**src/rtl/cursor_blinker.sv**
```systemverilog
`default_nettype none
// ============================================================================
// Module      : cursor_blinker
// Description : Cursor blink generator. Toggles o_vis every BLINK_DIV cycles;
//               a restart or hold forces o_vis high and restarts the count.
// Revision    : 1.0 - initial release
// ============================================================================
module cursor_blinker #(
    parameter logic [23:0] BLINK_DIV = 24'd6000000
) (
    input  logic clk,
    input  logic rst,
    input  logic i_restart,
    input  logic i_hold,
    output logic o_vis
);

    logic [23:0] r_cnt;
    logic        r_vis;

    // Half-period counter; restart/hold pin the cursor visible
    always_ff @(posedge clk) begin
        if (rst || i_restart || i_hold) begin
            r_cnt <= 24'd0;
            r_vis <= 1'b1;
        end else if (r_cnt == BLINK_DIV - 24'd1) begin
            r_cnt <= 24'd0;
            r_vis <= ~r_vis;
        end else begin
            r_cnt <= r_cnt + 24'd1;
        end
    end

    assign o_vis = r_vis;

endmodule
`default_nettype wire

```
**config.mk**
```make
export PLATFORM = asap7
export DESIGN_NAME = cursor_blinker
export DESIGN_NICKNAME = d
export VERILOG_FILES = /design/src/rtl/cursor_blinker.sv
export SDC_FILE = /design/constraint.sdc
export NUM_CORES = 1
export LEC_CHECK = 0
export BUFFER_PORTS_ARGS = -buffer_cell BUFx2_ASAP7_75t_R
export CAP_MARGIN = 20
export CORE_ASPECT_RATIO = 1.4
export CORE_UTILIZATION = 50
export CORNER = BC
export CTS_BUF_LIST = BUFx8_ASAP7_75t_R
export CTS_CLUSTER_SIZE = 20
export DETAILED_ROUTE_END_ITERATION = 16
export GPL_TIMING_DRIVEN = 0
export HOLD_SLACK_MARGIN = 8.0
export PLACE_DENSITY = 0.69
export SLEW_MARGIN = 30
export SYNTH_ARGS = -nofsm -noshare
export SYNTH_HDL_FRONTEND = slang
export SYNTH_SLANG_ARGS = --single-unit
```
**constraint.sdc**
```tcl
# times in ps, capacitances in fF
create_clock -name clk -period 245 [get_ports clk]
set_input_delay 36.75 -clock clk [delete_from_list [all_inputs] [get_ports clk]]
set_output_delay 36.75 -clock clk [all_outputs]
set_load 2 [all_outputs]
```
## Word level (Yosys, flattened, before mapping)

Cells that the tools add are included.

| storage, ports and cells | value |
|---|---|
| register bits | 25 |
| latch bits | 0 |
| memory bits (writable) | 0 |
| ROM bits | 0 |
| memories | 0 |

| operators by class | value |
|---|---|
| $add $sub $neg | 1 |
| $mul | 0 |
| divide/modulo/power cells | 0 |
| $lt $le $gt $ge | 0 |
| eq/ne operators | 1 |
| shift operators | 0 |
| muxes and demuxes | 0 |
| bitwise operators | 1 |
| reductions and logical operators | 3 |

Operator list:

| operator | number |
|---|---|
| $add 24x1->24 const B | 1 |
| $eq 24x23->1 const B | 1 |
| $logic_or 1x1->1 | 2 |
| $reduce_or 2->1 | 1 |
| $not 1->1 | 1 |

## Logic depth before layout (Yosys ltp)

Gate-level depths: netlist (run 1).

| depth | value |
|---|---|
| depth after elaboration | 3 |
| depth in mapped cells | 6 |
| gate-level depth less buffers | 4 |

## Worst setup path after synthesis (run 1)

Ideal clock, no wire load.

| path | value |
|---|---|
| path kind | reg-to-reg |
| start | reg r_cnt[0] |
| end | reg r_cnt[10] |
| arrival time | 183.9 ps |
| path slack | 45.8 ps |
| stages on the path, launching flop included | 6 |
| buffers on the path | 1 |
| clock period less this slack | 199.2 ps |
| cells stage by stage | DFFHQNx1 > OR5x1 > BUFx6f > OR4x2 > XOR2x2 > AND3x2 |

| between the ends | value |
|---|---|
| word-level cells in the longest chain between the ends | 2 |
| elaborated cells between the ends (all ways) | 3 |
| classes of those cells | add/sub (1); eq/ne (1); reduce/logical (1) |

Ends and longest elaborated chain:

| what | RTL line | RTL |
|---|---|---|
| from (decl) | 18 | `logic [23:0] r_cnt;` |
| from (signal assigned) | 30 | `r_cnt <= r_cnt + 24'd1;` |
| branches (longest 2 deep; another with $add 24x1->24) | n/a |  |

Parallel ways; which one is timed is not known.
A chain may end at the register's enable or synchronous reset.

## Worst setup path after layout (run 1)

Same ends and word-level chain as after synthesis.

==> results of run 1 <==
-- layer usage --
| layer | share of wire | global-route usage |
|---|---|---|
| M7 | 0 | 0 |
| M6 | 0 | 0 |
| M5 | 0.019 | 0.0166 |
| M4 | 0.051 | 0.0102 |
| M3 | 0.56 | 0.153 |
| M2 | 0.36 | 0.138 |
-- worst register-to-register path: cells and delay by family, from the launching register on --
kind / cells / stage delay, ps
xor+xnor: 1 / 29
simple gates: 3 / 101
flops: 1 / 50
buf+inv: 1 / 20
-- state kept, by name, summed over array words and instances (netlist names) --
signal / cells
r_cnt: 24
o_vis: 1
-- metrics by stage --
step	util	setup slack (ps)
4_1_cts	0.587	41.4
6_report	0.587	40.1
3_3_place_gp	0.571	37.4
2_1_floorplan	-	45.8
5_1_grt	0.587	37.2
3_5_place_dp	0.571	36.5
-- how the worst min path moves through the flow --
stage | from | cells past startpoint | slack, ps | to
after floorplan | r_cnt[4] | 2 | 45 | r_cnt[4]
after global placement | r_cnt[4] | 2 | 46 | r_cnt[4]
after detailed placement | r_cnt[4] | 2 | 47 | r_cnt[4]
after CTS | rst | 3 | 32 | r_cnt[13]
after global routing | rst | 3 | 33 | r_cnt[15]
final | rst | 3 | 31 | r_cnt[13]
-- power groups by stage --
| stage | logic [mW] | clock network (mW) | registers, mW |
|---|---|---|---|
| after floorplan | 0.00312 | 0 | 0.160 |
| after global placement | 0.00497 | 0 | 0.160 |
| after detailed placement | 0.00501 | 0 | 0.160 |
| after CTS | 0.00501 | 0.112 | 0.155 |
| after global routing | 0.00515 | 0.117 | 0.154 |
| final | 0.00497 | 0.111 | 0.154 |
-- placed cells by master (no fill, tap or decap), types with 2 or more instances in the layout --
cell,Yosys,routed
DFFHQNx1,25,25
AND4x2,17,17
INVx1,15,15
OR3x1,12,12
OR4x1,11,11
BUFx2,5,9
NAND2x1,9,9
OAI21x1,8,8
OR5x1,6,6
OR2x2,5,5
AND3x2,5,5
AO31x2,5,5
BUFx6f,4,4
NOR3x1,3,3
XOR2x2,3,3
AND3x1,3,3
BUFx8,0,3
OR4x2,2,2
AO21x1,2,2
NOR2x1,2,2
AND4x1,2,2
-- cells by family (layout without fill, tap and decap cells) --
kind of cell / after synthesis / in the layout
xor+xnor: 4 / 4
flops: 25 / 25
compound gates: 16 / 16
buf+inv: 25 / 33
simple gates: 80 / 80
-- area by class of cell --
cell class                      instances  area, um2
Clock inverter                          1     0.0875
Inverter                               15      0.656
Tap cell                               54       1.57
Fill cell                             220       16.3
Timing Repair Buffer                    4      0.292
Sequential cell                        25       7.29
Multi-Input combinational cell        100       11.6
Clock buffer                            3      0.525
Buffer                                 10       1.05
==> metrics.md, run 1 <==
| Metric | Value |
|---|---|
| Clock Power Share | 0.411 |
| Simple-gate area share of the yosys netlist | 0.412 |
| VDD IR-drop max | 5.75 mV |
| Critical Path Stages | 5 |
| Period Utilization, post-route | 0.837 |
| IO Count | 5 |
| DRT M2 WL | 135 um |
| Post-CTS Setup Bufs | 0 |
| Clock slew at reported path FFs | 15 ps |
| Internal power | 0.214 mW |
| Reg-to-Reg Start | r_cnt[0] |
| Nets@finish | 163 |
| Total GRT Usage | 0.0663 |
| Worst setup path endpoint | r_cnt[10] |
| Routed Antenna Nets | 0 |
| Crit path DAT | 234 ps |
| Tmin final | 205 ps |
| DRT Pass-1 Iters | 3 |
| Largest family of logic cells by synthesized area | simple AND/OR/NAND/NOR gates |
| Number of diodes | 0 |
| Starting density of the core | 0.524 |
| TNS Setup | 0 ps |
| NetSw | 0.0562 mW |
| Total chip power | 0.271 mW |
| DR DRC count | 0 |
| Clock Latency Late Sink | 36 ps |
| Switch share | 0.208 |
| CP max-delay cell | DFFHQNx1 |
| WP data required | 274 ps |
| CP Class | flip-flop to flip-flop |
| Seq/Total Area, Yosys | 0.354 |
| Resized Gates After CTS | 0 |
| Syn avg cell area | 0.137 um2 |
| Synth warn | 1 |
| H-tree lvl count | 1 |
| Synth Net Count | 154 |
| DR iter-0 viols | 34 |
| Grt total ovfl | 0 |
| Vias per inst | 6.79 |
| Hold buffer count at CTS | 0 |
| RSZ-0062 raised after global routing | no |
| Core area | 39.4 um2 |
| Synth area leaders | DFFHQNx1 (35%), AND4x2 (9.6%), AO31x2 (5.7%) |
| Vias in the first global route | 1410 |
| Worst Hold Class | input port to flip-flop |
| Clock skew | 2.29 ps |
| CP endpoint kind | flip-flop |
| First-pass GRT wire length | 621 um |
| Cells after Synth | 150 |
| M3 wire length | 208 um |
| CTS root buffer | BUFx8 |
| Crit path cell chain | OR5x1, BUFx6f, OR4x2, XOR2x2, AND3x2 |
| Cell Area, Placed | 22.5 um2 |
| Sequential share of power | 0.571 |
| Sum of buffers and inverters on the critical path | 1 |
| M4 routed WL | 19 um |
| Worst path max stage delay | 50 ps |
| Die Area | 71.3 um2 |
| R2R depth | 5 |
| Post-DP HPWL | 280 um |
| Dpl cells | 208 |
| Die W | 7.43 um |
| DRT Wirelength | 371 um |
| GP Congestion | 0.512 |
| Reg-to-Reg End | r_cnt[10] |
| Final Hold Viols | 0 |
| Compound-Gate Fraction of Synth Area | 0.121 |
| Worst Tran Pin Value | 41.3 ps |
| Synth unique cells | 26 |
| Netlist Area Pre-Place | 20.6 um2 |
| Yosys reg bits | 25 |
| Setup Viol. Count Final | 0 |
| Fin area | 23.1 um2 |
| Final hold slack | 30.6 ps |
| Slew headroom | 0.871 |
| Status | finished, final reports clean |
| Most common cell in the netlist | DFFHQNx1 |
| IO buf count | 4 |
| Clock sink total | 25 |
| Fin. max-slew vios | 0 |
| Area Overhead vs Synth | 12.0% |
| Adder-cell share of the synthesized area | 0 |
| Die H | 9.60 um |
| Top cell type's share of synthesized area | 0.354 |
| Share of cells above drive strength 1 | 0.373 |
| Largest area contributor in the netlist | DFFHQNx1 |
| Gate power share | 0.018 |
| Finished Layout Cells | 212 |
| Max FO, Critical Path | 10 |
| CTS tree | done |
| Max clock buf depth | 2 |
| Commonest cells in the netlist | DFFHQNx1 (25), AND4x2 (17), INVx1 (15) |
| CP delay by family, top | simple AND/OR/NAND/NOR gates |
| Reg2Reg Setup Slack | 40 ps |
| LEAKAGE | 14.2 nW |
| XOR/XNOR Fraction of Synth Area | 0.0311 |
| Drt wl/cell | 1.75 um |
| FP Rows | 27 |
| Num CTS Buffers | 3 |
| Max-cap viol count | 0 |
| Predominant post-synthesis flop cell | DFFHQNx1 |
| Share of flip-flops with an asynchronous set or reset | 0 |
| FMAX | 4880 MHz |
| Largest net degree at the start of global routing | 16 |
| Startpoint Class | flip-flop |
| Pwr/cell area | 11700 mW/mm2 |
| CP startpoint | r_cnt[0] |
| Via count | 1439 |
Note: power is estimated with default switching activity, not from simulation.
==> inputs of run 2 (changes only) <==
--- a/config.mk
+++ b/config.mk
@@ -5,6 +5,7 @@
 export SDC_FILE = /design/constraint.sdc
 export NUM_CORES = 1
 export LEC_CHECK = 0
+export ABC_AREA = 1
 export BUFFER_PORTS_ARGS = -buffer_cell BUFx2_ASAP7_75t_R
 export CAP_MARGIN = 20
 export CORE_ASPECT_RATIO = 1.4
@@ -15,7 +16,7 @@
 export DETAILED_ROUTE_END_ITERATION = 16
 export GPL_TIMING_DRIVEN = 0
 export HOLD_SLACK_MARGIN = 8.0
-export PLACE_DENSITY = 0.69
+export PLACE_DENSITY = 0.68
 export SLEW_MARGIN = 30
 export SYNTH_ARGS = -nofsm -noshare
 export SYNTH_HDL_FRONTEND = slang
==> constraint.sdc (replaced) <==
# times in ps, capacitances in fF
create_clock -name clk -period 200 [get_ports clk]
set_input_delay 30 -clock clk [delete_from_list [all_inputs] [get_ports clk]]
set_output_delay 30 -clock clk [all_outputs]
set_load 2 [all_outputs]
==> metrics.md, run 2 <==
| Metric | Value |
|---|---|
| Status | finished, final reports clean |
| Max clock buf depth | 2 |
| Seq/Total Area, Yosys | 0.291 |
| M4 routed WL | 7 um |
| RSZ-0062 raised after global routing | no |
| Most common cell in the netlist | NOR2x1 |
| Hold buffer count at CTS | 0 |
| Core area | 48.1 um2 |
| Reg-to-Reg Start | r_cnt[19] |
| FMAX | 5300 MHz |
| Clock slew at reported path FFs | 14 ps |
| Commonest cells in the netlist | NOR2x1 (37), NAND2x1 (32), DFFHQNx1 (25) |
| CTS root buffer | BUFx8 |
| DRT Pass-1 Iters | 2 |
| Max-cap viol count | 0 |
| Yosys reg bits | 25 |
| Startpoint Class | flip-flop |
| Finished Layout Cells | 265 |
| IO Count | 5 |
| Starting density of the core | 0.521 |
| Clock Latency Late Sink | 35 ps |
| M3 wire length | 202 um |
| LEAKAGE | 16.0 nW |
| Clock sink total | 25 |
| Share of cells above drive strength 1 | 0.254 |
| Area Overhead vs Synth | 11.1% |
| Post-DP HPWL | 295 um |
| Synth Net Count | 199 |
| CP delay by family, top | simple AND/OR/NAND/NOR gates |
| Largest area contributor in the netlist | DFFHQNx1 |
| Reg-to-Reg End | r_cnt[10] |
| First-pass GRT wire length | 614 um |
| Crit path cell chain | NOR2x1, INVx1, NOR3x1, NAND2x2, OAI21x1, BUFx12f, NOR3x2 |
| Synth area leaders | DFFHQNx1 (29%), NOR2x1 (13%), NAND2x1 (11%) |
| Num CTS Buffers | 3 |
| Setup Viol. Count Final | 0 |
| Layout Utilization | 0.579 |
| Worst setup path endpoint | r_cnt[10] |
| Nets@finish | 210 |
| Final hold slack | 14.1 ps |
| Final Hold Viols | 0 |
| Netlist Area Pre-Place | 25.1 um2 |
| CP startpoint | r_cnt[19] |
| Pwr/cell area | 12000 mW/mm2 |
| IO buf count | 4 |
| WP data required | 227 ps |
| Share of flip-flops with an asynchronous set or reset | 0 |
| Sum of buffers and inverters on the critical path | 2 |
| Clock skew | 1.82 ps |
| Max reg flops | 24 |
| Top reg by flops | r_cnt |
| DRT Wirelength | 356 um |
| Commonest non-fill, non-tap cells in the layout | NOR2x1 (37), NAND2x1 (32), DFFHQNx1 (25) |
| Synth unique cells | 21 |
| TNS Setup | 0 ps |
| DR DRC count | 0 |
| Die Area | 82.8 um2 |
| Crit path DAT | 215 ps |
| H-tree lvl count | 1 |
| Period Utilization, post-route | 0.943 |
| Syn avg cell area | 0.129 um2 |
| Number of diodes | 0 |
| GP Congestion | 0.480 |
| Total chip power | 0.333 mW |
| DRT M2 WL | 135 um |
| Slew headroom | 0.846 |
| FP Rows | 30 |
| Via count | 1392 |
| Vias in the first global route | 1429 |
| Vias per inst | 5.25 |
| Synth warn | 1 |
| CP Class | flip-flop to flip-flop |
| R2R depth | 7 |
| Reg2Reg Setup Slack | 11 ps |
| Total GRT Usage | 0.0580 |
| Grt total ovfl | 0 |
| Worst Hold Class | input port to flip-flop |
| CTS tree | done |
| CP endpoint kind | flip-flop |
| Critical Path Stages | 7 |
| Tmin final | 189 ps |
| VDD IR-drop max | 3.30 mV |
| Resized Gates After CTS | 0 |
| Routed Antenna Nets | 0 |
| Die H | 10.4 um |
| Max FO, Critical Path | 10 |
| Cells after Synth | 195 |
| Top cell type's share of synthesized area | 0.291 |
| Dpl cells | 259 |
| Drt wl/cell | 1.34 um |
| Worst Tran Pin Value | 49.2 ps |
| CP max-delay cell | DFFHQNx1 |
| Largest net degree at the start of global routing | 14 |
| Predominant post-synthesis flop cell | DFFHQNx1 |
| DR iter-0 viols | 12 |
| Worst path max stage delay | 51 ps |
| Most common library cell in the layout ignoring fill and taps | NOR2x1 |
| Die W | 7.98 um |
| Fin. max-slew vios | 0 |
-- run 2: cell count changes in the layout (fill, tap and decap cells not counted), moves of 6 or more --
cell,delta
NAND2x1,+23
OR5x1,-6
AOI21x1,+8
OR3x1,-12
NOR2x2,+13
NOR2x1,+35
INVx1,+9
AND2x2,+9
OR4x1,-11
AND4x2,-17
NAND3x1,+8
-- run 2: worst min-delay path, stage by stage --
cell and delay (ps):
BUFx2 11, NOR3x1 11, NAND3x1 9
-- run 2: metrics by stage --
| stage | worst slack [ps] | cell area, um2 |
|---|---|---|
| 5_1_grt | 5.86 | 27.8 |
| 4_1_cts | 4.43 | 27.7 |
| 2_1_floorplan | 18.1 | 25.1 |
| 3_5_place_dp | 1.55 | 27.1 |
| 6_report | 11.5 | 27.8 |
| 3_3_place_gp | 4.45 | 27.1 |
-- run 2: layout make-up --
type                            instances  area [um2]
Clock buffer                            3       0.525
Timing Repair Buffer                    6       0.467
Sequential cell                        25        7.29
Tap cell                               60        1.75
Multi-Input combinational cell        142        16.0
Fill cell                             272        20.3
Buffer                                  4       0.758
Inverter                               24        1.06
Clock inverter                          1      0.0437
-- run 2: how the worst min path moves through the flow --
| stage | end | cells past startpoint | from | slack [ps] |
|---|---|---|---|---|
| floorplan | o_vis | 2 | rst | 39 |
| finish | o_vis | 3 | rst | 14 |
| detailed placement | r_cnt[22] | 2 | r_cnt[22] | 49 |
| global route | o_vis | 3 | rst | 14 |
| global placement | o_vis | 2 | o_vis | 49 |
| CTS | o_vis | 3 | rst | 14 |
-- run 2: layer usage --
layer  up-vias  part of all wire  global-route usage
M1         613                 -                   -
M2         746              0.38               0.112
M3          24              0.57               0.132
M4           9             0.020              0.0103
M5           0             0.031              0.0245
M6           0                 0                   0
M7           -                 0                   0
-- run 2: timing repair --
| action | 4_1_cts | 5_1_grt |
|---|---|---|
| setup endpoints to repair | 0 | 11 |
| setup buffers | 0 | 2 |
| hold endpoints to repair | 0 | 0 |
-- run 2: cells by family (layout without fill, tap and decap cells) --
kind of cell / after synthesis / count (layout) / synth area share
buffers and inverters: 28 / 38 / 0.0727
AO/OA/AOI/OAI: 19 / 19 / 0.0861
AND/OR/NAND/NOR: 112 / 112 / 0.480
flip-flops: 25 / 25 / 0.291
XOR/XNOR: 11 / 11 / 0.0704
-- run 2: power breakdown --
part	internal, mW	switching [mW]	total [mW]	leakage (nW)
clock network	0.0696	0.0618	0.131	0.473
registers	0.189	0.000505	0.189	4.08
logic	0.00558	0.00722	0.0128	11.5
